File: src/rtl/gpio_bridge_pkg.sv
// rtl/gpio_bridge_pkg.sv - shared types and constants for the GPIO word/byte bridge
package gpio_bridge_pkg;

  typedef enum logic [1:0] {
    IDLE     = 2'd0,
    LOAD     = 2'd1,
    SEND     = 2'd2,
    WAIT_ACK = 2'd3
  } tx_state_t;

  localparam int BYTES_PER_WORD = 4;
  localparam int BYTE_CNT_W     = 2;

endpackage

File: src/rtl/sync_word_fifo.sv
// rtl/sync_word_fifo.sv - single-clock word FIFO with registered head-of-queue output
module sync_word_fifo #(
  parameter int DEPTH = 4,
  parameter int WIDTH = 32
) (
  input  logic             clk,
  input  logic             rst,
  input  logic             push,
  input  logic [WIDTH-1:0] wr_data,
  input  logic             pop,
  output logic [WIDTH-1:0] rd_data,
  output logic             full,
  output logic             empty
);

  localparam int AW = $clog2(DEPTH);

  logic [WIDTH-1:0] mem [DEPTH];
  logic [AW:0]      wr_ptr;
  logic [AW:0]      rd_ptr;
  logic             do_push;
  logic             do_pop;

  // Pointers carry one extra MSB so full and empty are distinguishable when the indices match.
  assign empty   = (wr_ptr == rd_ptr);
  assign full    = (wr_ptr[AW] != rd_ptr[AW]) && (wr_ptr[AW-1:0] == rd_ptr[AW-1:0]);
  assign do_push = push && !full;
  assign do_pop  = pop && !empty;

  // Storage array; contents are don't-care until written, so no reset.
  always_ff @(posedge clk) begin
    if (do_push) begin
      mem[wr_ptr[AW-1:0]] <= wr_data;
    end
  end

  // Pointer update, wrapping naturally modulo 2*DEPTH.
  always_ff @(posedge clk or posedge rst) begin
    if (rst) begin
      wr_ptr <= '0;
      rd_ptr <= '0;
    end else begin
      if (do_push) wr_ptr <= wr_ptr + 1'b1;
      if (do_pop)  rd_ptr <= rd_ptr + 1'b1;
    end
  end

  // Head word is re-registered every cycle; it is valid one cycle after the FIFO turns non-empty
  // or after a pop, which the consumer's state sequence always allows for.
  always_ff @(posedge clk or posedge rst) begin
    if (rst) begin
      rd_data <= '0;
    end else begin
      rd_data <= mem[rd_ptr[AW-1:0]];
    end
  end

endmodule

File: src/rtl/gpio_stream_bridge.sv
// rtl/gpio_stream_bridge.sv - host word FIFO to Pulpino byte toggle-handshake bridge, both directions
module gpio_stream_bridge
  import gpio_bridge_pkg::*;
#(
  parameter int pFIFO_DEPTH = 4,
  parameter int pWORD_BYTES = 4
) (
  input  logic        clk,
  input  logic        reset_i,
  input  logic [31:0] tx_word_i,
  input  logic        tx_valid_i,
  output logic        tx_ready_o,
  output logic [31:0] rx_word_o,
  output logic        rx_valid_o,
  input  logic        rx_ready_i,
  output logic [7:0]  gpio_data_in_o,
  output logic        in_io_turn_o,
  input  logic        in_pulpino_turn_i,
  input  logic [7:0]  gpio_data_out_i,
  input  logic        out_pulpino_turn_i,
  output logic        out_io_turn_o,
  output logic        tx_busy_o
);

  tx_state_t              tx_state;
  tx_state_t              tx_next;
  logic [31:0]            fifo_rd_data;
  logic                   fifo_full;
  logic                   fifo_empty;
  logic                   fifo_pop;
  logic                   ready_q;
  logic [31:0]            tx_shift;
  logic [BYTE_CNT_W-1:0]  tx_cnt;
  logic                   load_shift;
  logic                   do_send;
  logic                   do_shift;
  logic                   tx_acked;
  logic                   tx_last;

  logic [BYTE_CNT_W-1:0]  rx_cnt;
  logic [23:0]            rx_buf;
  logic                   rx_pending;
  logic                   rx_last;
  logic                   rx_accept;

  // ready_q keeps tx_ready_o low while reset is asserted and until the first clock after release.
  assign tx_ready_o = ready_q && !fifo_full;
  assign tx_busy_o  = !fifo_empty || (tx_state != IDLE);

  sync_word_fifo #(
    .DEPTH (pFIFO_DEPTH),
    .WIDTH (32)
  ) u_tx_fifo (
    .clk     (clk),
    .rst     (reset_i),
    .push    (tx_valid_i && tx_ready_o),
    .wr_data (tx_word_i),
    .pop     (fifo_pop),
    .rd_data (fifo_rd_data),
    .full    (fifo_full),
    .empty   (fifo_empty)
  );

  assign tx_acked = (in_pulpino_turn_i == in_io_turn_o);
  assign tx_last  = (tx_cnt == BYTE_CNT_W'(pWORD_BYTES - 1));

  // TX state register.
  always_ff @(posedge clk or posedge reset_i) begin
    if (reset_i) begin
      tx_state <= IDLE;
    end else begin
      tx_state <= tx_next;
    end
  end

  // TX next-state and datapath strobes.
  always_comb begin
    tx_next    = tx_state;
    fifo_pop   = 1'b0;
    load_shift = 1'b0;
    do_send    = 1'b0;
    do_shift   = 1'b0;
    case (tx_state)
      IDLE: begin
        if (!fifo_empty) tx_next = LOAD;
      end
      LOAD: begin
        fifo_pop   = 1'b1;
        load_shift = 1'b1;
        tx_next    = SEND;
      end
      SEND: begin
        do_send = 1'b1;
        tx_next = WAIT_ACK;
      end
      WAIT_ACK: begin
        if (tx_acked) begin
          if (tx_last) begin
            tx_next = fifo_empty ? IDLE : LOAD;
          end else begin
            do_shift = 1'b1;
            tx_next  = SEND;
          end
        end
      end
      default: tx_next = IDLE;
    endcase
  end

  // TX datapath: word shift register, byte counter, presented byte and outgoing token.
  always_ff @(posedge clk or posedge reset_i) begin
    if (reset_i) begin
      ready_q        <= 1'b0;
      tx_shift       <= '0;
      tx_cnt         <= '0;
      gpio_data_in_o <= '0;
      in_io_turn_o   <= 1'b0;
    end else begin
      ready_q <= 1'b1;
      if (load_shift) begin
        tx_shift <= fifo_rd_data;
        tx_cnt   <= '0;
      end else if (do_shift) begin
        tx_shift <= {8'h00, tx_shift[31:8]};
        tx_cnt   <= tx_cnt + 1'b1;
      end
      if (do_send) begin
        gpio_data_in_o <= tx_shift[7:0];
        in_io_turn_o   <= ~in_io_turn_o;
      end
    end
  end

  // The last byte of a word is held off (left unacknowledged) while the previous word is still
  // unread, unless the host is reading it in this very cycle.
  assign rx_pending = (out_pulpino_turn_i != out_io_turn_o);
  assign rx_last    = (rx_cnt == BYTE_CNT_W'(BYTES_PER_WORD - 1));
  assign rx_accept  = rx_pending && (!rx_last || !rx_valid_o || rx_ready_i);

  // RX assembler: capture bytes LSB first, publish the word on the last byte.
  always_ff @(posedge clk or posedge reset_i) begin
    if (reset_i) begin
      rx_cnt        <= '0;
      rx_buf        <= '0;
      rx_word_o     <= '0;
      rx_valid_o    <= 1'b0;
      out_io_turn_o <= 1'b0;
    end else begin
      if (rx_accept) begin
        out_io_turn_o <= out_pulpino_turn_i;
        rx_cnt        <= rx_cnt + 1'b1;
        case (rx_cnt)
          2'd0:    rx_buf[7:0]   <= gpio_data_out_i;
          2'd1:    rx_buf[15:8]  <= gpio_data_out_i;
          2'd2:    rx_buf[23:16] <= gpio_data_out_i;
          default: ;
        endcase
      end
      if (rx_accept && rx_last) begin
        rx_word_o  <= {gpio_data_out_i, rx_buf};
        rx_valid_o <= 1'b1;
      end else if (rx_ready_i) begin
        rx_valid_o <= 1'b0;
      end
    end
  end

endmodule
File: config.mk
export PLATFORM = asap7
export DESIGN_NAME = gpio_stream_bridge
export DESIGN_NICKNAME = d
export VERILOG_FILES = /design/src/rtl/gpio_bridge_pkg.sv /design/src/rtl/sync_word_fifo.sv /design/src/rtl/gpio_stream_bridge.sv
export SDC_FILE = /design/constraint.sdc
export NUM_CORES = 1
export LEC_CHECK = 0
export BUFFER_PORTS_ARGS = -buffer_cell BUFx2_ASAP7_75t_R
export CORE_MARGIN = 2.5
export CORE_UTILIZATION = 61
export CORNER = WC
export CTS_BUF_LIST = BUFx16f_ASAP7_75t_R
export DETAILED_ROUTE_END_ITERATION = 6
export GPL_ROUTABILITY_DRIVEN = 0
export PLACE_DENSITY_LB_ADDON = 0.3
export SYNTH_ARGS = -nofsm -noshare
export SYNTH_HDL_FRONTEND = slang
export SYNTH_SLANG_ARGS = --single-unit
File: constraint.sdc
# times in ps, capacitances in fF
create_clock -name clk -period 775 [get_ports clk]
set_clock_uncertainty 10 [all_clocks]
set_input_delay 38.75 -clock clk [delete_from_list [all_inputs] [get_ports clk]]
set_output_delay 38.75 -clock clk [all_outputs]
set_load 10 [all_outputs]
# ---- Yosys cells after proc, flatten, opt, wreduce, memory -nomap -nowiden
# Memories as Yosys holds them, arrays and structs flattened. A register that Yosys moved wholly into a read port is not among the register bits.
# Cells that the tools add are included.
dict set report totals {
  register_bits 112
  latchBits 0
  ramBits 128
  mem_bits_ro 0
  out_inout_bits 45
  elab_cells 76
  n_memories 1
}
# name words width rd rd_ports_with_merged_regs write_ports line
set mem_list {}
lappend mem_list {u_tx_fifo.mem 4 32 1 1 1 sync_word_fifo.sv:18} ;# logic [WIDTH-1:0] mem [DEPTH];
dict set report op_classes {
  addsub 4
  mul 0
  div_mod_pow 0
  n_lt_le_gt_ge 0
  eq_ne 14
  shifts 0
  muxes 18
  bitwise 1
  n_reduce_logical 23
}
# operator count
set op_table {}
lappend op_table {{2-to-1 mux 32 bit} 2}
lappend op_table {{equality test 2 bit, second input constant} 5}
lappend op_table {{2-to-1 mux 1 bit} 10}
lappend op_table {{2-to-1 mux 2 bit} 5}
lappend op_table {{case mux 2 bit (4 select lines)} 1}
lappend op_table {{AND reduction 2 bit} 4}
lappend op_table {{logical AND 1 bit} 7}
lappend op_table {{adder 3 x 1 -> 3 bit, second input constant} 2}
lappend op_table {{nonzero test 2 bit} 3}
lappend op_table {{adder 2 x 1 -> 2 bit, second input constant} 2}
lappend op_table {{equality test 2 x 1 -> 1 bit, second input constant} 2}
lappend op_table {{zero test 1 bit} 4}
lappend op_table {{zero test 2 bit} 2}
lappend op_table {{!= test 2 bit, second input constant} 2}
lappend op_table {{equality test 3 bit} 1}
lappend op_table {{logical OR 1 bit} 3}
lappend op_table {{equality test 2 bit} 1}
lappend op_table {{!= test 1 bit} 2}
lappend op_table {{equality test 1 bit} 1}
lappend op_table {{NOT 1 bit} 1}

# ---- Longest topological paths before layout
# Gate-level depths: netlist of the first run.
dict set report logic_depth {
  depth_word 8
  ltp_mapped 8
}

# ---- By module
# A second synthesis of the first run with hierarchy kept.
dict set report unflattened {
  cells_unflattened 1389
  area_unflattened_um2 189.132
}
# mod n_inst cells_each area_per_inst_um2
set modules_own_cells {}
lappend modules_own_cells {sync_word_fifo 1 813 106.157}
lappend modules_own_cells {gpio_stream_bridge 1 576 82.975}

# ---- Least setup slack after synthesis of the first run
# OpenSTA, ideal clock, no wires.
dict set report synth_path {
  kind {register -> output}
  start {register u_tx_fifo.rd_ptr[0]}
  end {output port tx_ready_o}
  t_arrival_ps 374.3
  required_time_ps 726.2
  path_slack_ps 352.0
  path_stages_with_launch 8
  path_buffers 4
  cell_sequence {DFFASRHQNx1 BUFx3 XNOR2x1 AND3x1 BUFx6f BUFx12f BUFx4f NOR2x1}
}
dict set report synth_via {
  elab_chain_cells 4
}
# element line
set synth_rtl {}
lappend synth_rtl {{from (decl)} sync_word_fifo.sv:20} ;# logic [AW:0] rd_ptr;
lappend synth_rtl {{from (signal assigned)} sync_word_fifo.sv:44} ;# if (do_pop) rd_ptr <= rd_ptr + 1'b1;
lappend synth_rtl {{equality test 2 bit} sync_word_fifo.sv:26} ;# assign full = (wr_ptr[AW] != rd_ptr[AW]) && (wr_ptr[AW-1:0] == rd_ptr[AW-1:0]);
lappend synth_rtl {{logical AND 1 bit} sync_word_fifo.sv:26}
lappend synth_rtl {{zero test 1 bit} gpio_stream_bridge.sv:47} ;# assign tx_ready_o = ready_q && !fifo_full;
lappend synth_rtl {{logical AND 1 bit} gpio_stream_bridge.sv:47}
lappend synth_rtl {{to (decl)} gpio_stream_bridge.sv:12} ;# output logic tx_ready_o,
# Every way passes these cells.

# ---- Worst setup path after layout of the first run
dict set report layout_path {
  start {register u_tx_fifo.wr_ptr[0]}
  end {output port tx_ready_o}
}
dict set report layout_via {
  elab_chain_cells 4
}
# element line
set layout_rtl {}
lappend layout_rtl {{from (decl)} sync_word_fifo.sv:19} ;# logic [AW:0] wr_ptr;
lappend layout_rtl {{from (signal assigned)} sync_word_fifo.sv:43} ;# if (do_push) wr_ptr <= wr_ptr + 1'b1;
lappend layout_rtl {{equality test 2 bit} sync_word_fifo.sv:26}
lappend layout_rtl {{logical AND 1 bit} sync_word_fifo.sv:26}
lappend layout_rtl {{zero test 1 bit} gpio_stream_bridge.sv:47}
lappend layout_rtl {{logical AND 1 bit} gpio_stream_bridge.sv:47}
# Every way passes these cells.

==> flow_summary.json, run 1 <==
{
  "status": "finished clean",
  "leakage_nw": 1900,
  "synth_most_common_cell": "OA21x2",
  "postCtsSetupBuffers": 0,
  "cts_root_buf": "BUFx16f",
  "synth_top_cell_area_share_pct": 31.1,
  "rsz0062_at_grt": "false",
  "nNetsFinal": 1489,
  "via_per_inst": 7.22,
  "fin_cells": 1577,
  "timing.critical_path.to": "tx_ready_o",
  "detail_route.wirelength_um": 3360,
  "htreeDepth": 1,
  "arrival_ps": 617,
  "dr.pass1.iters": 4,
  "initial_core_util_pct": 62.0,
  "setup_viol": 0,
  "min_path_type": "input port to async pin",
  "synthArstFlopShare_pct": 52.9,
  "ir_worst_vdd_uv": 3890,
  "antenna_cells": 0,
  "rrSetupSlack_ps": 229,
  "clock-sinks": 272,
  "cts_resized": 0,
  "areaGrowthSynthToFinish_pct": 10.6,
  "grt_pass1_vias": 10000,
  "finalHoldViolations": 0,
  "grt_max_degree": 91,
  "max_freq_ghz": 1.50,
  "critPathCaptureType": "primary output",
  "coreArea_um2": 283,
  "clockBufferDepth": 3,
  "die_w_um": 22.0,
  "cts_buffers": 16,
  "ys_warn_count": 1,
  "cap_violations": 0,
  "reg2reg_from": "u_tx_fifo.wr_ptr[0]",
  "report.power.total_mw": 1.72,
  "final.min_clock_period_ps": 665,
  "clk-insertion-delay-late_ps": 95,
  "hpwlAfterDp_um": 2170,
  "slew_violations": 0,
  "synthCells": 1248,
  "critPathMaxFanout": 85,
  "vias": 11400,
  "worstSetupStartpointType": "register",
  "switchingPower_mw": 0.618,
  "drc": 0,
  "seqPwrFrac_pct": 40.8,
  "cp_data_required_time_ps": 726,
  "tightest_slew_ps": 261,
  "p_comb_share_pct": 45.4,
  "ys.flop_type": "DFFASRHQNx1",
  "dieHeight_um": 22.0,
  "path_class": "register to primary output",
  "pwr-share-clk_pct": 13.8,
  "switching_share_pct": 35.8,
  "synth_top_cell_by_area": "DFFASRHQNx1",
  "detail-route-antenna-nets": 0,
  "ys_seq_elements": 272,
  "cts_tree": "built",
  "ys_types": 30,
  "clk_pin_slew_ps": 25,
  "grt_pass1_wl_um": 5260,
  "timing.hold.ws_ps": 3.07,
  "slew_headroom_pct": 18.4,
  "netlist_area_um2": 175,
  "crit_path_start": "u_tx_fifo.wr_ptr[0]",
  "p_int_mw": 1.10,
  "grtUsageTotal_pct": 8.18,
  "powerDensity_nw_per_um2": 8890,
  "rows": 62,
  "routedWlPerCell_um": 2.13,
  "dp.cells": 1536,
  "drive_gt1_share_pct": 29.2,
  "setup_tns_ps": 0,
  "pin_count": 91,
  "io_buffers": 90,
  "dieArea_um2": 482,
  "post-route-period-util_pct": 85.8,
  "reg2reg_to": "u_tx_fifo.mem[2][18]",
  "synth_commonest_cells": "OA21x2, INVx1, DFFASRHQNx1, OR3x1, DFFHQNx1",
  "overflow": 0,
  "drt_iter0_drc": 325,
  "synth_area_leaders": "DFFASRHQNx1, DFFHQNx1, OA21x2",
  "synth-seq-area-share_pct": 52.4,
  "syn_avg_cell_area_um2": 0.140,
  "rr_worst_depth": 5
}
-- registers in the layout, summed over array words and instances, names as in the netlist --
| register | flops |
|---|---|
| u_tx_fifo.mem | 128 |
| in_io_turn_o | 1 |
| gpio_data_in_o | 8 |
| out_io_turn_o | 1 |
| u_tx_fifo.rd_data | 32 |
| tx_cnt | 2 |
| rx_valid_o | 1 |
| rx_cnt | 2 |
| u_tx_fifo.rd_ptr | 3 |
| u_tx_fifo.wr_ptr | 3 |
| rx_buf | 24 |
| tx_state | 2 |
| ready_q | 1 |
| tx_shift | 32 |
| rx_word_o | 32 |
-- stage by stage --
| step | util (%) | worst slack [ps] | cell area (µm²) |
|---|---|---|---|
| final | 68.5 | 110 | 194 |
| after global routing | 68.5 | 93.9 | 194 |
| after CTS | 68.5 | 126 | 194 |
| after detailed placement | 65.9 | 237 | 187 |
| after global placement | 65.9 | 247 | 187 |
| after floorplan | - | 38.9 | 182 |
-- worst max-delay path: stages, from the launching register on --
cell,delay (ps)
DFFASRHQNx1,120
XNOR2x1,58
AND3x1,85
BUFx5,105
NOR2x1,45
BUFx2,65
-- logic make-up after synthesis --
kind of cell              after synthesis  synth area share [%]
buffers and inverters                 270                  8.46
xor gates and xnor gates               11                  1.03
other                                   1                0.0249
and+or+nand+nor                       337                  17.0
DFF                                   272                  52.4
AOI/OAI and AO/OA                     357                  21.1
-- worst min path at each step --
stage,startpoint,to,slack [ps],cells after the start
6_report,reset_i,out_io_turn_o,3,3
5_1_grt,tx_word_i[1],u_tx_fifo.mem[1][1],1,3
4_1_cts,gpio_data_out_i[6],rx_buf[6],0.9,3
3_5_place_dp,u_tx_fifo.rd_data[14],tx_shift[14],64,1
3_3_place_gp,u_tx_fifo.rd_data[26],tx_shift[26],64,1
2_1_floorplan,out_pulpino_turn_i,out_io_turn_o,39,1
-- power by group through the flow --
stage	logic, mW	registers [mW]	clock network, mW
3_3_place_gp	0.770	0.709	0
4_1_cts	0.784	0.703	0.239
3_5_place_dp	0.779	0.712	0
6_report	0.782	0.703	0.238
5_1_grt	0.819	0.712	0.248
2_1_floorplan	0.717	0.697	0
-- cell type report --
cell class	count	area, µm²
Tap cell	124	3.62
Fill cell	1444	89.1
Clock buffer	18	5.77
Inverter	182	8.00
Multi-Input combinational cell	705	68.5
Sequential cell	272	91.9
Timing Repair Buffer	121	9.07
Clock inverter	10	0.612
Tie cell	145	6.34
-- per-layer routing --
layer  vias up  track usage (%)  wire [µm]
M7           -                0          0
M6           0                0          0
M5           0             1.24         72
M4          76             1.55        352
M3         696             17.2       1680
M2        6308             19.5       1260
M1        4306                -          -
-- cells in the final DEF, fill, tap and decap left out --
cell type,n
OA21x2,197
INVx1,185
TIEHIx1,145
OR3x1,144
DFFASRHQNx1,144
DFFHQNx1,128
BUFx2,112
NAND2x1,94
AO21x1,91
NOR2x1,43
OA211x2,32
AND2x2,28
OAI22x1,24
BUFx16f,18
OR2x2,12
OR4x1,8
OAI21x1,8
BUFx3,6
AND3x1,5
XNOR2x2,5
XOR2x2,3
XNOR2x1,3
AOI21x1,3
INVx2,3
INVx3,2
BUFx5,2
NOR3x1,1
AND4x1,1
OA31x2,1
NAND3x1,1
AOI211x1,1
INVx4,1
INVx6,1
BUFx6f,1
-- what timing repair did --
| action | 4_1_cts | 5_1_grt |
|---|---|---|
| hold buffers | 13 | 0 |
| endpoints found under the setup margin | 0 | 0 |
| hold endpoints to repair | 85 | 0 |
(Power assumes the default switching activity.)
==> run 2: changes to the inputs <==
CAP_MARGIN = 25   (was not set)
CORE_UTILIZATION = 65   (was 61)
clock period = 820 ps   (was 775 ps; I/O delays follow)
==> run 2 against run 1 <==
  * Critical path type unchanged
  * The flow now finishes with violations (negative hold slack)
  * Final area hardly changed
  * Critical path depth stayed put
  * Cell count is 0.13% lower
==> flow_summary.json, run 2 (synthesis gave the netlist of run 1 again) <==
{
  "grt_max_degree": 92,
  "post-route-period-util_pct": 77.9,
  "worstSetupStartpointType": "register",
  "min_path_type": "input port to async pin",
  "report.power.total_mw": 1.62,
  "initial_core_util_pct": 66.1,
  "detail-route-antenna-nets": 0,
  "final.setup.worst_slack_ps": 181,
  "grt_pass1_wl_um": 5020,
  "p_comb_share_pct": 45.4,
  "die_w_um": 21.4,
  "slew_headroom_pct": 13.8,
  "cts_tree": "built",
  "drt_iter0_drc": 321,
  "clk-insertion-delay-late_ps": 96,
  "cts_buffers": 16,
  "place_ws_ps": 254,
  "dieArea_um2": 459,
  "dieHeight_um": 21.4,
  "setup_tns_ps": 0,
  "critPathMaxFanout": 77,
  "htreeDepth": 1,
  "switching_share_pct": 35.9,
  "coreArea_um2": 265,
  "p_int_mw": 1.04,
  "cts_root_buf": "BUFx16f",
  "powerDensity_nw_per_um2": 8360,
  "max_freq_ghz": 1.57,
  "rows": 60,
  "layout_commonest_cell": "OA21x2",
  "vias": 11200,
  "ir_worst_vdd_uv": 5360,
  "failed_checks": "negative hold slack",
  "seqPwrFrac_pct": 41.1,
  "clock-sinks": 272,
  "setup_viol": 0,
  "switchingPower_mw": 0.582,
  "detail_route.wirelength_um": 3190,
  "nNetsFinal": 1491,
  "areaGrowthSynthToFinish_pct": 10.5,
  "finalHoldViolations": 4,
  "pwr-share-clk_pct": 13.4,
  "rsz0062_at_grt": "false",
  "grtUsageTotal_pct": 8.13,
  "dr.pass1.iters": 5,
  "leakage_nw": 1890,
  "clockBufferDepth": 3,
  "grt_pass1_vias": 10000,
  "largest_reg_flops": 128,
  "drc": 0,
  "fill_cells": 1310,
  "cap_violations": 0,
  "slew_violations": 0,
  "clk_pin_slew_ps": 22,
  "cts_resized": 0,
  "fin_cells": 1575,
  "overflow": 0,
  "final_cell_mix": "OA21x2, INVx1, TIEHIx1",
  "antenna_cells": 0,
  "pin_count": 91,
  "io_buffers": 90,
  "timing.hold.ws_ps": -4.48,
  "path_class": "register to primary output",
  "drive_gt1_share_pct": 29.2,
  "critPathCaptureType": "primary output",
  "tightest_slew_ps": 276,
  "arrival_ps": 588,
  "cp_data_required_time_ps": 769,
  "routedWlPerCell_um": 2.02,
  "multi_input_area_um2": 68.5,
  "final.min_clock_period_ps": 639,
  "register_area_um2": 91.9,
  "via_per_inst": 7.12,
  "status": "finished, violations left",
  "hpwlAfterDp_um": 2180,
  "dp.cells": 1534
}
## run 2: stage by stage
stage	instance area, µm²	util [%]	hold slack, ps
2_1_floorplan	182	-	41.6
3_3_place_gp	186	70.3	64.0
3_5_place_dp	186	70.3	64.8
4_1_cts	194	73.1	0.175
5_1_grt	194	73.1	1.04
6_report	194	73.1	-4.48
## run 2: critical path: stages, from the launching register on
cell	delay, ps
DFFASRHQNx1	120
XNOR2x1	58
AND3x1	83
BUFx5	111
NOR2x1	39
BUFx2	63
## run 2: worst paths after layout
kind                                       startpoint                   end  slack, ps  depth (start not counted)
worst max-delay path              u_tx_fifo.wr_ptr[0]            tx_ready_o        181                          5
worst min-delay path                          reset_i     gpio_data_in_o[7]         -4                          3
worst max register to register    u_tx_fifo.rd_ptr[1]  u_tx_fifo.rd_data[7]        246                          5
worst min register to register  u_tx_fifo.rd_data[20]          tx_shift[20]         60                          1
max in group asynchronous                     reset_i             rx_buf[0]        589                          4
min in group clk                   gpio_data_out_i[4]            rx_buf[12]          4                          3
## run 2: per-layer routing
metal / share of wire (%) / wire (µm) / global-route usage (%)
M2: 36 / 1160 / 19.1
M3: 50 / 1610 / 17.0
M4: 11 / 336 / 1.77
M5: 2.7 / 86 / 1.57
M6: 0 / 0 / 0
M7: 0 / 0 / 0
## run 2: power groups by stage
stage | logic, mW | registers [mW] | clock network, mW
3_5_place_dp | 0.732 | 0.675 | 0
4_1_cts | 0.735 | 0.666 | 0.218
6_report | 0.736 | 0.667 | 0.218
3_3_place_gp | 0.722 | 0.672 | 0
2_1_floorplan | 0.678 | 0.659 | 0
5_1_grt | 0.771 | 0.675 | 0.227
## run 2: cell type report
| cell class | instances | area share, % |
|---|---|---|
| sequential | 272 | 47.4 |
| multi-input combinational | 705 | 35.4 |
| timing repair buffer | 123 | 4.70 |
| inverter | 182 | 4.13 |
| tie | 145 | 3.27 |
| clock buffer | 17 | 2.81 |
| tap | 120 | 1.81 |
| clock inverter | 11 | 0.444 |
## run 2: timing repair
action | in CTS | in global routing
setup buffers | 0 | 0
endpoints found under the hold margin | 72 | 2
hold buffers | 12 | 1
==> run 3: changes to the inputs <==
ABC_AREA = 1   (was not set)
CORE_UTILIZATION = 56   (was 65)
clock period = 585 ps   (was 820 ps; I/O delays follow)
==> run 3 against run 2 <==
  * The run still ends with negative hold slack unresolved
  * Register-to-register slack got worse by 190 ps
  * Sequential power increased by 29%
  * Sequential share of layout area down 7.3 points
  * First-iteration DRC count decreased by 27%
  * Die area grew 27%
  * Clock-buffer cell count rose by 1
  * Clock power grew 49%
  * Cell count grew 20%
  * Final area increased by 18%
  * Critical path depth rose by 2
  * Wire length is 24% higher
  * Largest cell class is now multi-input combinational cells
  * Highest routed layer unchanged
==> flow_summary.json, run 3 <==
{
  "status": "finished, violations left",
  "failed_checks": "negative hold slack",
  "grt_max_degree": 95,
  "dp.cells": 1772,
  "via_per_inst": 6.95,
  "path_class": "register to register",
  "register_area_um2": 91.9,
  "coreArea_um2": 360,
  "clockBufferDepth": 3,
  "cts_buffers": 17,
  "synth_comb_area_leader": "simple AND/OR/NAND/NOR gates",
  "die_w_um": 24.2,
  "htreeDepth": 1,
  "cp_data_required_time_ps": 639,
  "reg2reg_to": "rx_word_o[7]",
  "cap_violations": 0,
  "post-route-period-util_pct": 90.0,
  "areaGrowthSynthToFinish_pct": 11.4,
  "dr.pass1.iters": 4,
  "hpwlAfterDp_um": 2550,
  "cp_cell_sequence": "INVx2, NAND2x2, OR3x1, NAND2x2, BUFx2, OAI21x1, NAND2x1",
  "hold_buffers": 90,
  "synthCells": 1492,
  "rrSetupSlack_ps": 59,
  "antenna_cells": 0,
  "syn_avg_cell_area_um2": 0.138,
  "ys_warn_count": 1,
  "rr_worst_depth": 7,
  "clk-insertion-delay-late_ps": 98,
  "initial_core_util_pct": 57.0,
  "synth-seq-area-share_pct": 44.8,
  "final.min_clock_period_ps": 526,
  "fin_cells": 1891,
  "min_path_type": "input port to async pin",
  "dieArea_um2": 583,
  "postCtsSetupBuffers": 0,
  "nNetsFinal": 1787,
  "clock-sinks": 272,
  "netlist_area_um2": 205,
  "ir_worst_vdd_uv": 3890,
  "detail_route.wirelength_um": 3960,
  "setup_viol": 0,
  "routed-wl-m3_um": 2020,
  "drt_iter0_drc": 234,
  "worstSetupStartpointType": "register",
  "max_freq_ghz": 1.90,
  "largest_reg_flops": 128,
  "grt_pass1_vias": 12000,
  "reg2reg_from": "rx_cnt[1]",
  "final_cell_mix": "NAND2x1, INVx1, AO21x1",
  "finalHoldViolations": 21,
  "critPathTopFamily": "buffers and inverters",
  "setup_tns_ps": 0,
  "ys.flop_type": "DFFASRHQNx1",
  "grtUsageTotal_pct": 7.98,
  "multi_input_area_um2": 92.6,
  "yosys.area_share.simple_pct": 23.2,
  "timing.hold.ws_ps": -10.5,
  "arrival_ps": 580,
  "post-route-util_pct": 63.5,
  "drt-m2-wl_um": 1470,
  "layout_commonest_cell": "NAND2x1",
  "ys_types": 28,
  "clk_pin_slew_ps": 23,
  "cpMostUsedCell": "NAND2x2",
  "slew_violations": 0,
  "ys_seq_elements": 272,
  "routedWlPerCell_um": 2.09,
  "fill_cells": 1886,
  "tightest_slew_ps": 311,
  "cts_resized": 0,
  "pin_count": 91,
  "m4_length_um": 381,
  "io_buffers": 90,
  "cp.buffers_inverters": 2,
  "powerDensity_nw_per_um2": 10300,
  "rsz0062_at_grt": "false",
  "cts_tree": "built",
  "dieHeight_um": 24.2,
  "leakage_nw": 2040,
  "synth_top_cell_area_share_pct": 26.6,
  "synth_commonest_cells": "NAND2x1, INVx1, AO21x1",
  "crit_slowest_cell": "BUFx2",
  "synth_area_leaders": "DFFASRHQNx1, DFFHQNx1, OAI21x1",
  "synthArstFlopShare_pct": 52.9,
  "grt_pass1_wl_um": 6240,
  "rows": 70,
  "vias": 13200,
  "synth_fa_ha_area_share_pct": 0,
  "cts_root_buf": "BUFx16f",
  "max_stage_delay_ps": 142,
  "synth-xor-area-share_pct": 1.11,
  "synth_compound_area_share_pct": 20.8,
  "drive_gt1_share_pct": 16.8,
  "synth_most_common_cell": "NAND2x1",
  "overflow": 0,
  "critPathMaxFanout": 33,
  "drc": 0,
  "synth_top_cell_by_area": "DFFASRHQNx1",
  "slew_headroom_pct": 2.90,
  "critPathCaptureType": "register",
  "detail-route-antenna-nets": 0
}
run 3: changes by cell type in the layout (fill, tap and decap cells not counted), sizes merged, moves of 32 or more:
cell   before  now
OAI21       8  183
AO21       91  206
OA211      32    0
OR3       144    5
NAND3       1  128
BUF       140  241
NAND2      94  224
INV       192  229
OA21      197    8
run 3: logic make-up (layout without fill, tap and decap cells):
family	Yosys count	after routing
other cells	1	145
simple gates	434	434
buf+inv	356	471
compound gates	415	415
xor+xnor	14	14
flops	272	272
run 3: cell type report:
cell class | instances | area share (%)
flip-flops and latches | 272 | 40.2
tie cells | 145 | 2.77
multi-input cells | 863 | 40.5
well taps | 140 | 1.78
clock inverters | 11 | 0.395
repair buffers | 223 | 7.57
inverters | 219 | 4.28
clock buffers | 18 | 2.52
run 3: worst max path at each step:
| stage | from | end | slack [ps] | depth (start not counted) |
|---|---|---|---|---|
| floorplan | u_tx_fifo.wr_ptr[0] | u_tx_fifo.mem[0][0] | 115 | 9 |
| CTS | rx_cnt[1] | rx_word_o[18] | 61 | 7 |
| detailed placement | rx_cnt[1] | rx_word_o[7] | 64 | 7 |
| global placement | rx_cnt[1] | rx_word_o[29] | 72 | 7 |
| global route | rx_cnt[1] | rx_word_o[16] | 36 | 7 |
| finish | rx_cnt[1] | rx_word_o[7] | 59 | 7 |
run 3: power breakdown:
part / internal (mW) / leakage (nW) / switching [mW]
Sequential: 0.754 / 703 / 0.109
Combinational: 0.417 / 1200 / 0.752
Clock: 0.171 / 137 / 0.154
run 3: tightest hold or removal path, cell delays in order:
cell	delay [ps]
BUFx2	23
BUFx2	33
INVx6	61
run 3: per-layer routing:
metal / up-vias / track usage, % / part of all wire [%]
M6: 0 / 0 / 0
M1: 5046 / - / -
M5: 0 / 1.22 / 2.1
M3: 707 / 17.1 / 51
M7: - / 0 / 0
M2: 7320 / 18.7 / 37
M4: 78 / 1.45 / 9.6
run 3: per-stage QoR:
stage | instance area (µm²) | power (mW) | worst slack, ps
6_report | 229 | 2.36 | 58.8
5_1_grt | 229 | 2.44 | 36.0
4_1_cts | 229 | 2.37 | 61.3
3_5_place_dp | 216 | 2.04 | 63.8
3_3_place_gp | 216 | 2.02 | 71.6
2_1_floorplan | 212 | 1.90 | 115
